## src/rtl/restoring_divider_pkg.sv

```systemverilog
// Shared definitions for the restoring divider: FSM states, output-word
// select codes and the default operand width.
package restoring_divider_pkg;

   localparam int DEFAULT_WIDTH = 5;

   typedef enum logic [2:0] {
      IDLE,
      LOAD_X,
      LOAD_Y,
      CALC,
      OUT_Q,
      OUT_R
   } state_t;

   typedef enum logic [1:0] {
      SEL_NONE,
      SEL_Q,
      SEL_R
   } out_sel_t;

endpackage

```

## src/rtl/restoring_divider_if.sv

```systemverilog
// Handshake and operand/result bus of the restoring divider.
// The requester drives start/data_in; the divider returns status and results.
interface restoring_divider_if
   import restoring_divider_pkg::*;
#(
   parameter int WIDTH = DEFAULT_WIDTH
);

   logic             start;
   logic [WIDTH-1:0] data_in;
   logic             ready;
   logic             valid_out;
   logic             out_rem;
   logic             div_zero;
   logic [WIDTH-1:0] data_out;

   modport master (
      output start,
      output data_in,
      input  ready,
      input  valid_out,
      input  out_rem,
      input  div_zero,
      input  data_out
   );

   modport slave (
      input  start,
      input  data_in,
      output ready,
      output valid_out,
      output out_rem,
      output div_zero,
      output data_out
   );

endinterface

```

## src/rtl/restoring_divider_datapath.sv

```systemverilog
// Datapath of the restoring divider: partial remainder A, dividend/quotient
// register X, divisor Y, the WIDTH+1-bit trial subtractor, the restore
// select and the result-word mux. All sequencing comes from the controller.
module div_datapath
   import restoring_divider_pkg::*;
#(
   parameter int WIDTH = DEFAULT_WIDTH
) (
   input  logic             clk,
   input  logic             rst,
   input  logic             load_x,
   input  logic             load_y,
   input  logic             shift,
   input  out_sel_t         out_sel,
   input  logic [WIDTH-1:0] data_in,
   output logic [WIDTH-1:0] data_out,
   output logic             div_zero
);

   logic [WIDTH:0]     a;
   logic [WIDTH-1:0]   x;
   logic [WIDTH-1:0]   y;

   logic [2*WIDTH:0]   ax_shift;
   logic [WIDTH:0]     a_shift;
   logic [WIDTH-1:0]   x_shift;
   logic [WIDTH:0]     trial;
   logic               restore;

   // One iteration's combinational step: shift {A,X}, trial-subtract Y, and
   // keep the shifted A whenever the trial result went negative.
   always_comb begin
      ax_shift = {a, x} << 1;
      a_shift  = ax_shift[2*WIDTH:WIDTH];
      x_shift  = ax_shift[WIDTH-1:0];
      trial    = a_shift - {1'b0, y};
      restore  = trial[WIDTH];
   end

   // Operand loads and one restoring iteration per shift cycle; a zero
   // divisor is flagged at load time and simply runs through the same loop.
   always_ff @(posedge clk or posedge rst) begin
      if (rst) begin
         a        <= '0;
         x        <= '0;
         y        <= '0;
         div_zero <= 1'b0;
      end else if (load_x) begin
         x <= data_in;
      end else if (load_y) begin
         y        <= data_in;
         a        <= '0;
         div_zero <= (data_in == '0);
      end else if (shift) begin
         if (restore) begin
            a <= a_shift;
            x <= {x_shift[WIDTH-1:1], 1'b0};
         end else begin
            a <= trial;
            x <= {x_shift[WIDTH-1:1], 1'b1};
         end
      end
   end

   // Result-word mux: quotient lives in X, remainder in the low bits of A.
   always_comb begin
      data_out = '0;
      case (out_sel)
         SEL_Q:   data_out = x;
         SEL_R:   data_out = a[WIDTH-1:0];
         default: data_out = '0;
      endcase
   end

endmodule

```

## src/rtl/restoring_divider.sv

```systemverilog
// Restoring divider top: sequences operand capture from the shared bus,
// WIDTH restoring iterations, then presents quotient and remainder on
// consecutive cycles before returning to IDLE.
module restoring_divider
   import restoring_divider_pkg::*;
#(
   parameter int WIDTH = DEFAULT_WIDTH
) (
   input  logic                 clk,
   input  logic                 rst,
   restoring_divider_if.slave   bus
);

   localparam int CNT_W = $clog2(WIDTH + 1);

   state_t           state;
   state_t           next_state;
   logic [CNT_W-1:0] count;
   logic             load_x;
   logic             load_y;
   logic             shift;
   out_sel_t         out_sel;
   logic             last_iter;

   assign last_iter = (count == CNT_W'(WIDTH - 1));

   // State register.
   always_ff @(posedge clk or posedge rst) begin
      if (rst) begin
         state <= IDLE;
      end else begin
         state <= next_state;
      end
   end

   // Iteration counter: cleared while the divisor loads, advanced per CALC cycle.
   always_ff @(posedge clk or posedge rst) begin
      if (rst) begin
         count <= '0;
      end else if (load_y) begin
         count <= '0;
      end else if (shift) begin
         count <= count + CNT_W'(1);
      end
   end

   // Next-state logic and datapath controls; start only matters in IDLE.
   always_comb begin
      next_state    = state;
      load_x        = 1'b0;
      load_y        = 1'b0;
      shift         = 1'b0;
      out_sel       = SEL_NONE;
      bus.ready     = 1'b0;
      bus.valid_out = 1'b0;
      bus.out_rem   = 1'b0;
      case (state)
         IDLE: begin
            bus.ready = 1'b1;
            if (bus.start) begin
               next_state = LOAD_X;
            end
         end
         LOAD_X: begin
            load_x     = 1'b1;
            next_state = LOAD_Y;
         end
         LOAD_Y: begin
            load_y     = 1'b1;
            next_state = CALC;
         end
         CALC: begin
            shift = 1'b1;
            if (last_iter) begin
               next_state = OUT_Q;
            end
         end
         OUT_Q: begin
            out_sel       = SEL_Q;
            bus.valid_out = 1'b1;
            next_state    = OUT_R;
         end
         OUT_R: begin
            out_sel       = SEL_R;
            bus.valid_out = 1'b1;
            bus.out_rem   = 1'b1;
            next_state    = IDLE;
         end
         default: begin
            next_state = IDLE;
         end
      endcase
   end

   div_datapath #(
      .WIDTH (WIDTH)
   ) u_datapath (
      .clk      (clk),
      .rst      (rst),
      .load_x   (load_x),
      .load_y   (load_y),
      .shift    (shift),
      .out_sel  (out_sel),
      .data_in  (bus.data_in),
      .data_out (bus.data_out),
      .div_zero (bus.div_zero)
   );

endmodule

```

## src/flat_wrapper.sv

```systemverilog
// flat-port wrapper written by rule: the top's interface ports become plain ports
module restoring_divider_flat import restoring_divider_pkg::*;
#(
   parameter int WIDTH = DEFAULT_WIDTH
)
  (clk, rst, bus_start, bus_data_in, bus_ready, bus_valid_out, bus_out_rem, bus_div_zero, bus_data_out);
  restoring_divider_if #(.WIDTH(WIDTH)) bus_i ();
  input  logic clk;
  input  logic rst;
  input wire logic [$bits(bus_i.start)-1:0] bus_start;
  input wire logic [$bits(bus_i.data_in)-1:0] bus_data_in;
  output wire logic [$bits(bus_i.ready)-1:0] bus_ready;
  output wire logic [$bits(bus_i.valid_out)-1:0] bus_valid_out;
  output wire logic [$bits(bus_i.out_rem)-1:0] bus_out_rem;
  output wire logic [$bits(bus_i.div_zero)-1:0] bus_div_zero;
  output wire logic [$bits(bus_i.data_out)-1:0] bus_data_out;
  assign bus_i.start = bus_start;
  assign bus_i.data_in = bus_data_in;
  assign bus_ready = bus_i.ready;
  assign bus_valid_out = bus_i.valid_out;
  assign bus_out_rem = bus_i.out_rem;
  assign bus_div_zero = bus_i.div_zero;
  assign bus_data_out = bus_i.data_out;
  restoring_divider #(.WIDTH(WIDTH)) u_core (.clk(clk), .rst(rst), .bus(bus_i));
endmodule
```

## config.mk

```make
export PLATFORM = asap7
export DESIGN_NAME = restoring_divider_flat
export DESIGN_NICKNAME = d
export VERILOG_FILES = /design/src/rtl/restoring_divider_pkg.sv /design/src/rtl/restoring_divider_if.sv /design/src/rtl/restoring_divider_datapath.sv /design/src/rtl/restoring_divider.sv /design/src/flat_wrapper.sv
export SDC_FILE = /design/constraint.sdc
export NUM_CORES = 1
export LEC_CHECK = 0
export BUFFER_PORTS_ARGS = -buffer_cell BUFx2_ASAP7_75t_R
export CAP_MARGIN = 10
export CORE_MARGIN = 2
export CORE_UTILIZATION = 60
export CORNER = BC
export CTS_BUF_LIST = BUFx8_ASAP7_75t_R
export CTS_CLUSTER_SIZE = 20
export DETAILED_ROUTE_END_ITERATION = 12
export GPL_TIMING_DRIVEN = 0
export PLACE_DENSITY = 0.82
export SYNTH_ARGS = -nofsm -noshare
export SYNTH_HDL_FRONTEND = slang
export SYNTH_HIERARCHICAL = 1
export SYNTH_MINIMUM_KEEP_SIZE = 0
export SYNTH_SLANG_ARGS = --single-unit
```

## constraint.sdc

```tcl
# times in ps, capacitances in fF
create_clock -name clk -period 240 [get_ports clk]
set_input_delay 12 -clock clk [delete_from_list [all_inputs] [get_ports clk]]
set_output_delay 12 -clock clk [all_outputs]
set_load 5 [all_outputs]
```

==> results of run 1 <==
-- path summary, 6_finish.rpt --
check | from | end | slack (ps) | cells past startpoint
worst max register to register | u_core/u_datapath/a[2]$_DFFE_PP0P_ | u_core/u_datapath/a[1]$_DFFE_PP0P_ | 16 | 7
min in group asynchronous | rst | u_core/state[0]$_DFFE_PP0P_ | 9 | 4
worst min register to register | u_core/count[2]$_DFFE_PP0P_ | u_core/count[2]$_DFFE_PP0P_ | 43 | 1
max in group asynchronous | rst | u_core/u_datapath/x[4]$_DFFE_PP0P_ | 208 | 3
worst max-delay path | u_core/state[2]$_DFFE_PP0P_ | bus_data_out[0] | 8 | 7
worst min-delay path | bus_data_in[0] | u_core/u_datapath/x[0]$_DFFE_PP0P_ | 4 | 3
-- cells by family (layout without fill, tap and decap cells) --
| kind of cell | count (synthesis) | after routing | synth area share |
|---|---|---|---|
| AND/OR/NAND/NOR | 48 | 48 | 0.200 |
| adder cells (fa/ha/maj) | 3 | 3 | 0.0209 |
| other | 2 | 22 | 0.00392 |
| AO/OA/AOI/OAI | 53 | 53 | 0.282 |
| flip-flops | 22 | 22 | 0.373 |
| XOR/XNOR | 3 | 3 | 0.0215 |
| buffers and inverters | 34 | 63 | 0.0979 |
-- timing repair --
action                     CTS  global route
setup endpoints to repair    0             5
hold buffers                 7             0
setup buffers                0             2
hold endpoints to repair    16             0
-- worst max-delay path, cell delays in order, from the launching register on --
cell and delay [ps]:
DFFASRHQNx1 58, INVx3 18, AND3x1 23, INVx1 10, OR2x2 17, BUFx2 20
OAI22x1 12, BUFx2 23
-- layout make-up --
cell class                 instances  area (um2)  share of cell area
sequential                        22        8.34               0.310
tie                               22       0.962              0.0357
tap                               44        1.28              0.0476
multi-input combinational        107        11.7               0.435
buffer                             8       0.889              0.0330
clock inverter                     1      0.0729             0.00271
timing repair buffer              25        1.85              0.0687
clock buffer                       3       0.525              0.0195
inverter                          26        1.30              0.0482
-- state kept, by name, summed over array words and instances (netlist names) --
register / cells
u_core/u_datapath/a: 5
u_core/u_datapath/div_zero: 1
u_core/state: 3
u_core/count: 3
u_core/u_datapath/x: 5
u_core/u_datapath/y: 5
-- cells in the final DEF, fill, tap and decap left out, drive strengths merged, types with 2 or more instances in the layout --
cell type | synthesis | routed
BUF | 8 | 36
INV | 26 | 27
DFFASRHQN | 22 | 22
TIEHI | 2 | 22
AO21 | 13 | 13
AND3 | 11 | 11
OR3 | 10 | 10
NAND2 | 9 | 9
OA21 | 8 | 8
OAI21 | 7 | 7
OA211 | 7 | 7
AND2 | 6 | 6
AO32 | 5 | 5
OAI22 | 5 | 5
OR2 | 3 | 3
OR4 | 3 | 3
XNOR2 | 3 | 3
OR5 | 2 | 2
AND5 | 2 | 2
AO221 | 2 | 2
MAJ | 2 | 2
NOR2 | 2 | 2
-- Yosys cell counts --
cell / n
INVx4: 2
AND3x1: 10
AO31x2: 1
INVx2: 3
NOR2x1: 2
AOI211x1: 1
OA21x2: 8
INVx3: 1
OR2x2: 3
AO221x1: 2
DFFASRHQNx1: 22
OAI22x1: 5
OA222x2: 1
OR5x1: 2
NAND2x1: 9
BUFx2: 3
BUFx3: 1
OR4x1: 3
AO211x2: 1
BUFx6f: 4
MAJx2: 2
AO222x2: 1
INVx1: 20
TIEHIx1: 2
AOI21x1: 1
AO32x1: 5
AO21x1: 13
OA211x2: 7
AND3x4: 1
XNOR2x2: 3
AND5x1: 2
OAI21x1: 7
OR3x1: 10
FAx1: 1
AND2x2: 6
-- through the flow --
step           total power [W]  hold slack [ps]  worst slack [ps]   util  instances
5_1_grt                0.00126             3.79              2.50  0.750        258
3_3_place_gp           0.00109             21.9              22.2  0.714        245
4_1_cts                0.00122             4.23              3.01  0.745        256
2_1_floorplan          0.00103             9.62              29.2      -        185
6_report               0.00123             4.35              8.39  0.750        258
3_5_place_dp           0.00111             21.7              20.1  0.714        245
-- power by group --
part | total (W) | internal, W | switching [W]
clock | 0.000106 | 0.0000590 | 0.0000470
combinational | 0.000793 | 0.000407 | 0.000386
sequential | 0.000326 | 0.000240 | 0.0000868
-- metal layers --
metal	routed length [um]	up-vias	part of all wire	track usage
M4	50	10	0.11	0.0205
M2	158	983	0.36	0.117
M5	7	0	0.016	0.0112
M3	227	117	0.51	0.106
M6	0	0	0	0
M1	-	661	-	-
M7	0	-	0	0
==> impl_metrics.toml, run 1 <==
[status]
status = "completed"

[pwr]
p_per_area_nw_per_um2 = 45500
p_leak_nw = 14.3
vdd_ir_drop_max_v = 0.0133

[setup_path]
critPathCaptureType = "output port"
path_max_fanout = 8
critical_path_class = "reg2out"
crit_arrival_ps = 220
startpoint_type = "flip-flop"
worstPathRequired_ps = 228

[global_routing]
grt_max_degree = 17
grt_first_pass_wirelength_um = 711
grt.overflow.total = 0
grt_pass1_vias = 1592
grt_usage = 0.0527

[timing]
finalClockSkew_ps = 1.77
hold_viol = 0
setup_viol = 0
rsz0062_at_grt = "no"
final_max_slew_viol_count = 0
period_share = 0.965
slew-limit-headroom = 0.672
max_freq_mhz = 4320
period_minus_slack_ps = 232
worst_slew_pin_slew_ps = 105
setup_tns_ps = 0

[cts]
cts-buffers-inserted = 3
insertion_delay_ps = 35
htreeDepth = 1
clk_pin_slew_ps = 13
root_buffer = "BUFx8"
cts_tree = "built"
postCtsResizedCells = 0
max-clock-path-buffers = 2
clkSinkCount = 22

[routing]
initialDrtViolationCount = 79
wl_per_cell_um = 1.72
routed_wl_um = 443
firstDrtPassIters = 5
viasPerCell = 6.86
drc = 0
vias = 1771
detail-route-antenna-nets = 0

[finish]
finalNetCount = 224
fillers = 187
final_area_um2 = 26.9
area_growth_pct = 20.6
drive_above_1_share = 0.360
antenna_cells = 0

[die]
die_y_um = 10.1
dieWidth_um = 10.1
placementRows = 22
dieArea_um2 = 102
initial_core_util = 0.622
coreArea_um2 = 35.9
io_pins = 17

[synthesis]
synth_seq_area_share = 0.373
synth_top_area_share = 0.373
yosys.area.top_type = "DFFASRHQNx1"
synth_area_leaders = "DFFASRHQNx1, AO21x1, AND3x1"
ys_warn_count = 34
ys_seq_elements = 22
syn_area_um2 = 22.3
synth_cells = 165
yosys.cell_types.count = 35
syn_area_per_cell_um2 = 0.135

[job]
maxCapViolCount = 0

[place]
dp.final_hpwl_um = 345
post_dp_cell_area_um2 = 25.7
place.port_buffers = 16
gp_congestion = 0.536

[worst_hold_path]
min_path_type = "in2reg"
(Power assumes the default switching activity.)
==> run 2: changes to the inputs <==
--- a/config.mk
+++ b/config.mk
@@ -5,6 +5,7 @@
 export SDC_FILE = /design/constraint.sdc
 export NUM_CORES = 1
 export LEC_CHECK = 0
+export ABC_AREA = 1
 export BUFFER_PORTS_ARGS = -buffer_cell BUFx2_ASAP7_75t_R
 export CAP_MARGIN = 10
 export CORE_MARGIN = 2
==> run 2 against run 1 <==
Compared with the run above:
- worst setup slack gained 8.2 ps
- highest routed layer unchanged
- final area up 5.8%
- combinational power barely moved
==> impl_metrics.toml, run 2 <==
[cts]
clkSinkCount = 22
cts_setup_buffers = 0
cts-buffers-inserted = 3
cts_tree = "built"
htreeDepth = 1
clk_pin_slew_ps = 13
root_buffer = "BUFx8"
max-clock-path-buffers = 2
insertion_delay_ps = 35

[synthesis]
synth_area_leaders = "DFFASRHQNx1, NOR2x1, OAI21x1"
syn_area_per_cell_um2 = 0.135
synth_compound_area_frac = 0.223
synth_xor_area_frac = 0.0535
synth_top_area_share = 0.348
yosys_most_used_dff = "DFFASRHQNx1"
synthTopCellsByCount = "NOR2x1, INVx1, DFFASRHQNx1, NAND2x1, OAI21x1"
syn_area_um2 = 24.0
synth-adder-area-share = 0.00852
yosys.area.top_type = "DFFASRHQNx1"
async_flop_share = 1.00
ys_seq_elements = 22
yosysMostFrequentCell = "NOR2x1"
synth_cells = 177
synth_comb_area_leader = "simple AND/OR/NAND/NOR gates"
synth_seq_area_share = 0.348
yosys.area_share.simple = 0.276
yosys.cell_types.count = 35
ys_warn_count = 34

[die]
die_y_um = 10.3
coreArea_um2 = 37.2
placementRows = 22
dieWidth_um = 10.3
io_pins = 17
initial_core_util = 0.644
dieArea_um2 = 107

[pwr]
p_leak_nw = 14.4
switchingPower_w = 0.000593
power_frac_seq = 0.245
p_per_area_nw_per_um2 = 42400
vdd_ir_drop_max_v = 0.0113
switching_share = 0.491
p_int_w = 0.000616
clkPwrFrac = 0.100
power_frac_comb = 0.655

[routing]
dr_wl_m3_um = 221
viasPerCell = 6.09
routed_wl_um = 425
wl_per_cell_um = 1.59
detail-route-antenna-nets = 0
wl_m4_um = 35
initialDrtViolationCount = 41
wl_m2_um = 159
drc = 0
firstDrtPassIters = 2
vias = 1631

[worst_hold_path]
min_path_type = "in2reg"

[timing]
slew-limit-headroom = 0.677
hold_viol = 0
max_freq_mhz = 4480
finalClockSkew_ps = 2.37
rsz0062_at_grt = "no"
final_max_slew_viol_count = 0
period_minus_slack_ps = 223
setup_viol = 0
period_share = 0.931
worst_slew_pin_slew_ps = 103
setup_tns_ps = 0

[setup_path]
path_max_fanout = 5
worstPathRequired_ps = 228
startpoint_type = "flip-flop"
crit_arrival_ps = 211
critPathCaptureType = "output port"
critical_path_class = "reg2out"

[finish]
regArea_um2 = 8.34
fillers = 194
area_growth_pct = 18.9
final_area_um2 = 28.5
antenna_cells = 0
reg_top3 = "u_core/u_datapath/a: 5 flops, u_core/u_datapath/x: 5 flops, u_core/u_datapath/y: 5 flops"
layout_common_cells = "BUFx2, NOR2x1, INVx1"
finalNetCount = 234
post-route-util = 0.766
drive_above_1_share = 0.304
multi_input_area_um2 = 13.4

[place]
post_dp_cell_area_um2 = 27.3
place.port_buffers = 16
dp.final_hpwl_um = 355
gp_congestion = 0.495

[global_routing]
grt.overflow.total = 0
grt_max_degree = 17
grt_pass1_vias = 1567
grt_usage = 0.0509
grt_first_pass_wirelength_um = 721

[status]
status = "completed"

[job]
maxCapViolCount = 0
[run 2: worst paths after layout]
path                                                        start                                     end  slack, ps  cells past startpoint
max                                   u_core/state[0]$_DFFE_PP0P_                         bus_data_out[4]         17                      6
min                                                bus_data_in[0]      u_core/u_datapath/y[0]$_DFFE_PP0P_          2                      4
max reg2reg                           u_core/state[0]$_DFFE_PP0P_      u_core/u_datapath/a[1]$_DFFE_PP0P_         24                      7
min reg2reg                u_core/u_datapath/div_zero$_DFFE_PP0P_  u_core/u_datapath/div_zero$_DFFE_PP0P_         38                      1
max in group asynchronous                                     rst      u_core/u_datapath/x[0]$_DFFE_PP0P_        208                      3
min in group asynchronous                                     rst             u_core/count[1]$_DFFE_PP0P_          7                      4
[run 2: metrics by stage]
stage                     instances  setup slack [ps]  power (W)  hold slack [ps]
final                           268              16.6    0.00121             2.07
after global routing            268              11.7    0.00125             2.62
after CTS                       268              16.7    0.00121             1.35
after detailed placement        257              28.9    0.00109             21.9
after global placement          257              33.3    0.00107             22.0
after floorplan                 197              40.3    0.00101             9.62
[run 2: power by group through the flow]
stage | Clock, W | Combinational (W) | Sequential, W
after floorplan | 0 | 0.000717 | 0.000289
after global placement | 0 | 0.000774 | 0.000296
after detailed placement | 0 | 0.000789 | 0.000298
after CTS | 0.000122 | 0.000794 | 0.000296
after global routing | 0.000126 | 0.000825 | 0.000301
final | 0.000121 | 0.000792 | 0.000296
[run 2: cell type report]
type,instances,area share
inverter,32,0.0578
timing repair buffer,23,0.0588
clock buffer,4,0.0246
sequential,22,0.293
tap,44,0.0450
tie,22,0.0338
buffer,4,0.0159
multi-input combinational,117,0.472
[run 2: cells by family after synthesis]
kind of cell	after synthesis
and+or+nand+nor	63
buffers and inverters	36
adders and majority gates	1
xor gates and xnor gates	8
other	2
AOI/OAI and AO/OA	45
DFF	22
[run 2: worst max-delay path: stages, from the launching register on]
cell and delay (ps):
DFFASRHQNx1 66, NAND2x2 28, NOR2x2 13, INVx1 11
AND2x2 19, AO22x1 17, BUFx2 20
[run 2: layer usage]
metal,global-route usage,share of wire,up-vias
M5,0.0134,0.019,0
M4,0.0145,0.082,13
M2,0.111,0.37,905
M6,0,0,0
M3,0.106,0.52,79
M7,0,0,-
M1,-,-,634
[run 2: what timing repair did]
item / 4_1_cts / 5_1_grt
endpoints found under the hold margin: 15 / 0
hold buffers: 7 / 0
resized for setup: 0 / 0
==> run 3: changes to the inputs <==
==> constraint.sdc (replaced) <==
# times in ps, capacitances in fF
create_clock -name clk -period 215 [get_ports clk]
set_input_delay 10.75 -clock clk [delete_from_list [all_inputs] [get_ports clk]]
set_output_delay 10.75 -clock clk [all_outputs]
set_load 0.5 [all_outputs]
==> run 3 against run 2 <==
Compared with the run above:
- sequential cell count is the same
- sequential power grew 9.8%
- via count shrank 0.37%
- power grew 10%
- non-clock buffer count grew 1
- largest power group unchanged
- clock power grew 12%
- worst hold slack lost 1.5 ps
- global-route usage is essentially flat
- critical path depth grew 3
- combinational power grew 10%
==> impl_metrics.toml, run 3 (synthesis results as in run 2) <==
[status]
status = "completed"

[routing]
wl_per_cell_um = 1.59
firstDrtPassIters = 2
routed_wl_um = 429
detail-route-antenna-nets = 0
drc = 0
viasPerCell = 6.04
initialDrtViolationCount = 45
vias = 1625

[die]
io_pins = 17
dieWidth_um = 10.3
initial_core_util = 0.644
die_y_um = 10.3
dieArea_um2 = 107
coreArea_um2 = 37.2
placementRows = 22

[worst_hold_path]
min_to = "u_core/u_datapath/y[0]$_DFFE_PP0P_"
whs_path_depth = 4
min-delay-start = "bus_data_in[0]"
min_path_type = "in2reg"

[cts]
clk_pin_slew_ps = 13
insertion_delay_ps = 35
cts-buffers-inserted = 3
root_buffer = "BUFx8"
postCtsResizedCells = 0
cts_tree = "built"
htreeDepth = 1
clkSinkCount = 22
max-clock-path-buffers = 2

[timing]
rsz0062_at_grt = "no"
hold_viol = 0
period_minus_slack_ps = 204
finalClockSkew_ps = 2.17
final_max_slew_viol_count = 0
fin_ws_ps = 11.4
period_share = 0.947
max_freq_mhz = 4910
setup_viol = 0
setup_tns_ps = 0
worst_slew_pin_slew_ps = 104
slew-limit-headroom = 0.675

[pwr]
switchingPower_w = 0.000643
switching_share = 0.482
p_int_w = 0.000691
power_w = 0.00133
p_leak_nw = 14.4
vdd_ir_drop_max_v = 0.0125
power_frac_comb = 0.655
clkPwrFrac = 0.101
power_frac_seq = 0.244
p_per_area_nw_per_um2 = 46600

[finish]
area_growth_pct = 19.3
fillers = 193
antenna_cells = 0
drive_above_1_share = 0.307
finalNetCount = 235
layout.cells.non_filler = 269
reg_top3 = "u_core/u_datapath/a: 5 flops, u_core/u_datapath/x: 5 flops, u_core/u_datapath/y: 5 flops"
layout_common_cells = "BUFx2, NOR2x1, INVx1"

[setup_path]
r2r_slack_ps = 11
slowest_delay_ps = 42
path_max_fanout = 6
crit_start = "u_core/state[1]$_DFFE_PP0P_"
critical_path_class = "reg2reg"
cpLargestDelayFamily = "compound AO/OA/AOI/OAI gates"
crit_chain = "BUFx6f -> INVx4 -> NAND2x2 -> NOR2x2 -> INVx1 -> NOR2x1 -> AO21x1 -> AO22x1 -> AO21x2"
crit_arrival_ps = 235
ff2ff_path_depth = 9
rr_startpoint = "u_core/state[1]$_DFFE_PP0P_"
crit_buf_inv = 3
critPathSlowestCell = "DFFASRHQNx1"
startpoint_type = "flip-flop"
worst-path-stages = 9
worstPathRequired_ps = 246
critPathCaptureType = "flip-flop"
worstReg2RegEnd = "u_core/u_datapath/x[0]$_DFFE_PP0P_"

[job]
maxCapViolCount = 0

[place]
place.port_buffers = 16
placedCellCount = 257
dp_slack_ps = 3.90
gp_congestion = 0.495
dp.final_hpwl_um = 355

[global_routing]
grt.overflow.total = 0
grt_first_pass_wirelength_um = 722
grt_max_degree = 17
grt_usage = 0.0510
grt_pass1_vias = 1570
-- run 3: changes by cell type in the layout (fill, tap and decap cells not counted), sizes merged --
cell | before | now
BUF | 31 | 32
-- run 3: worst min-delay path: cells and delay by family --
| family | cells | cell delay (ps) |
|---|---|---|
| buffers and inverters | 2 | 18 |
| AOI/OAI and AO/OA | 1 | 12 |
| and+or+nand+nor | 1 | 7 |
-- run 3: timing repair --
action | 4_1_cts | 5_1_grt
hold endpoints to repair | 18 | 0
setup endpoints to repair | 4 | 0
setup buffers | 1 | 0
hold buffers | 7 | 0
-- run 3: final cells by class --
class                           instances  area (um2)  area share
Multi-Input combinational cell        117        13.4       0.470
Sequential cell                        22        8.34       0.292
Timing Repair Buffer                   24        1.76      0.0617
Inverter                               32        1.65      0.0576
Tap cell                               44        1.28      0.0449
Tie cell                               22       0.962      0.0337
Clock buffer                            4       0.700      0.0245
Buffer                                  4       0.452      0.0158
-- run 3: worst max path at each step --
stage	end	slack, ps
after floorplan	u_core/u_datapath/x[0]$_DFFE_PP0P_	15
after global placement	u_core/u_datapath/a[1]$_DFFE_PP0P_	8
after detailed placement	u_core/u_datapath/a[3]$_DFFE_PP0P_	4
after CTS	u_core/u_datapath/x[0]$_DFFE_PP0P_	14
after global routing	u_core/u_datapath/x[0]$_DFFE_PP0P_	3
final	u_core/u_datapath/x[0]$_DFFE_PP0P_	11
-- run 3: per-layer routing --
layer,wire [um],track usage,up-vias
M3,225,0.106,75
M6,0,0,0
M2,160,0.111,901
M7,0,0,-
M1,-,-,636
M4,34,0.0145,13
M5,8,0.0134,0
-- run 3: power groups by stage --
stage	logic, W	registers [W]	clock network [W]
6_report	0.000874	0.000325	0.000135
5_1_grt	0.000910	0.000330	0.000140
4_1_cts	0.000875	0.000325	0.000136
3_5_place_dp	0.000858	0.000333	0
3_3_place_gp	0.000842	0.000331	0
2_1_floorplan	0.000778	0.000323	0
-- run 3: stage by stage --
stage               hold slack, ps  cell area, um2  utilization
floorplan                     8.37            24.8            -
global placement              20.7            27.3        0.734
detailed placement            20.6            27.3        0.734
CTS                         0.0980            28.6        0.768
global route                  1.37            28.6        0.768
finish                       0.621            28.6        0.768
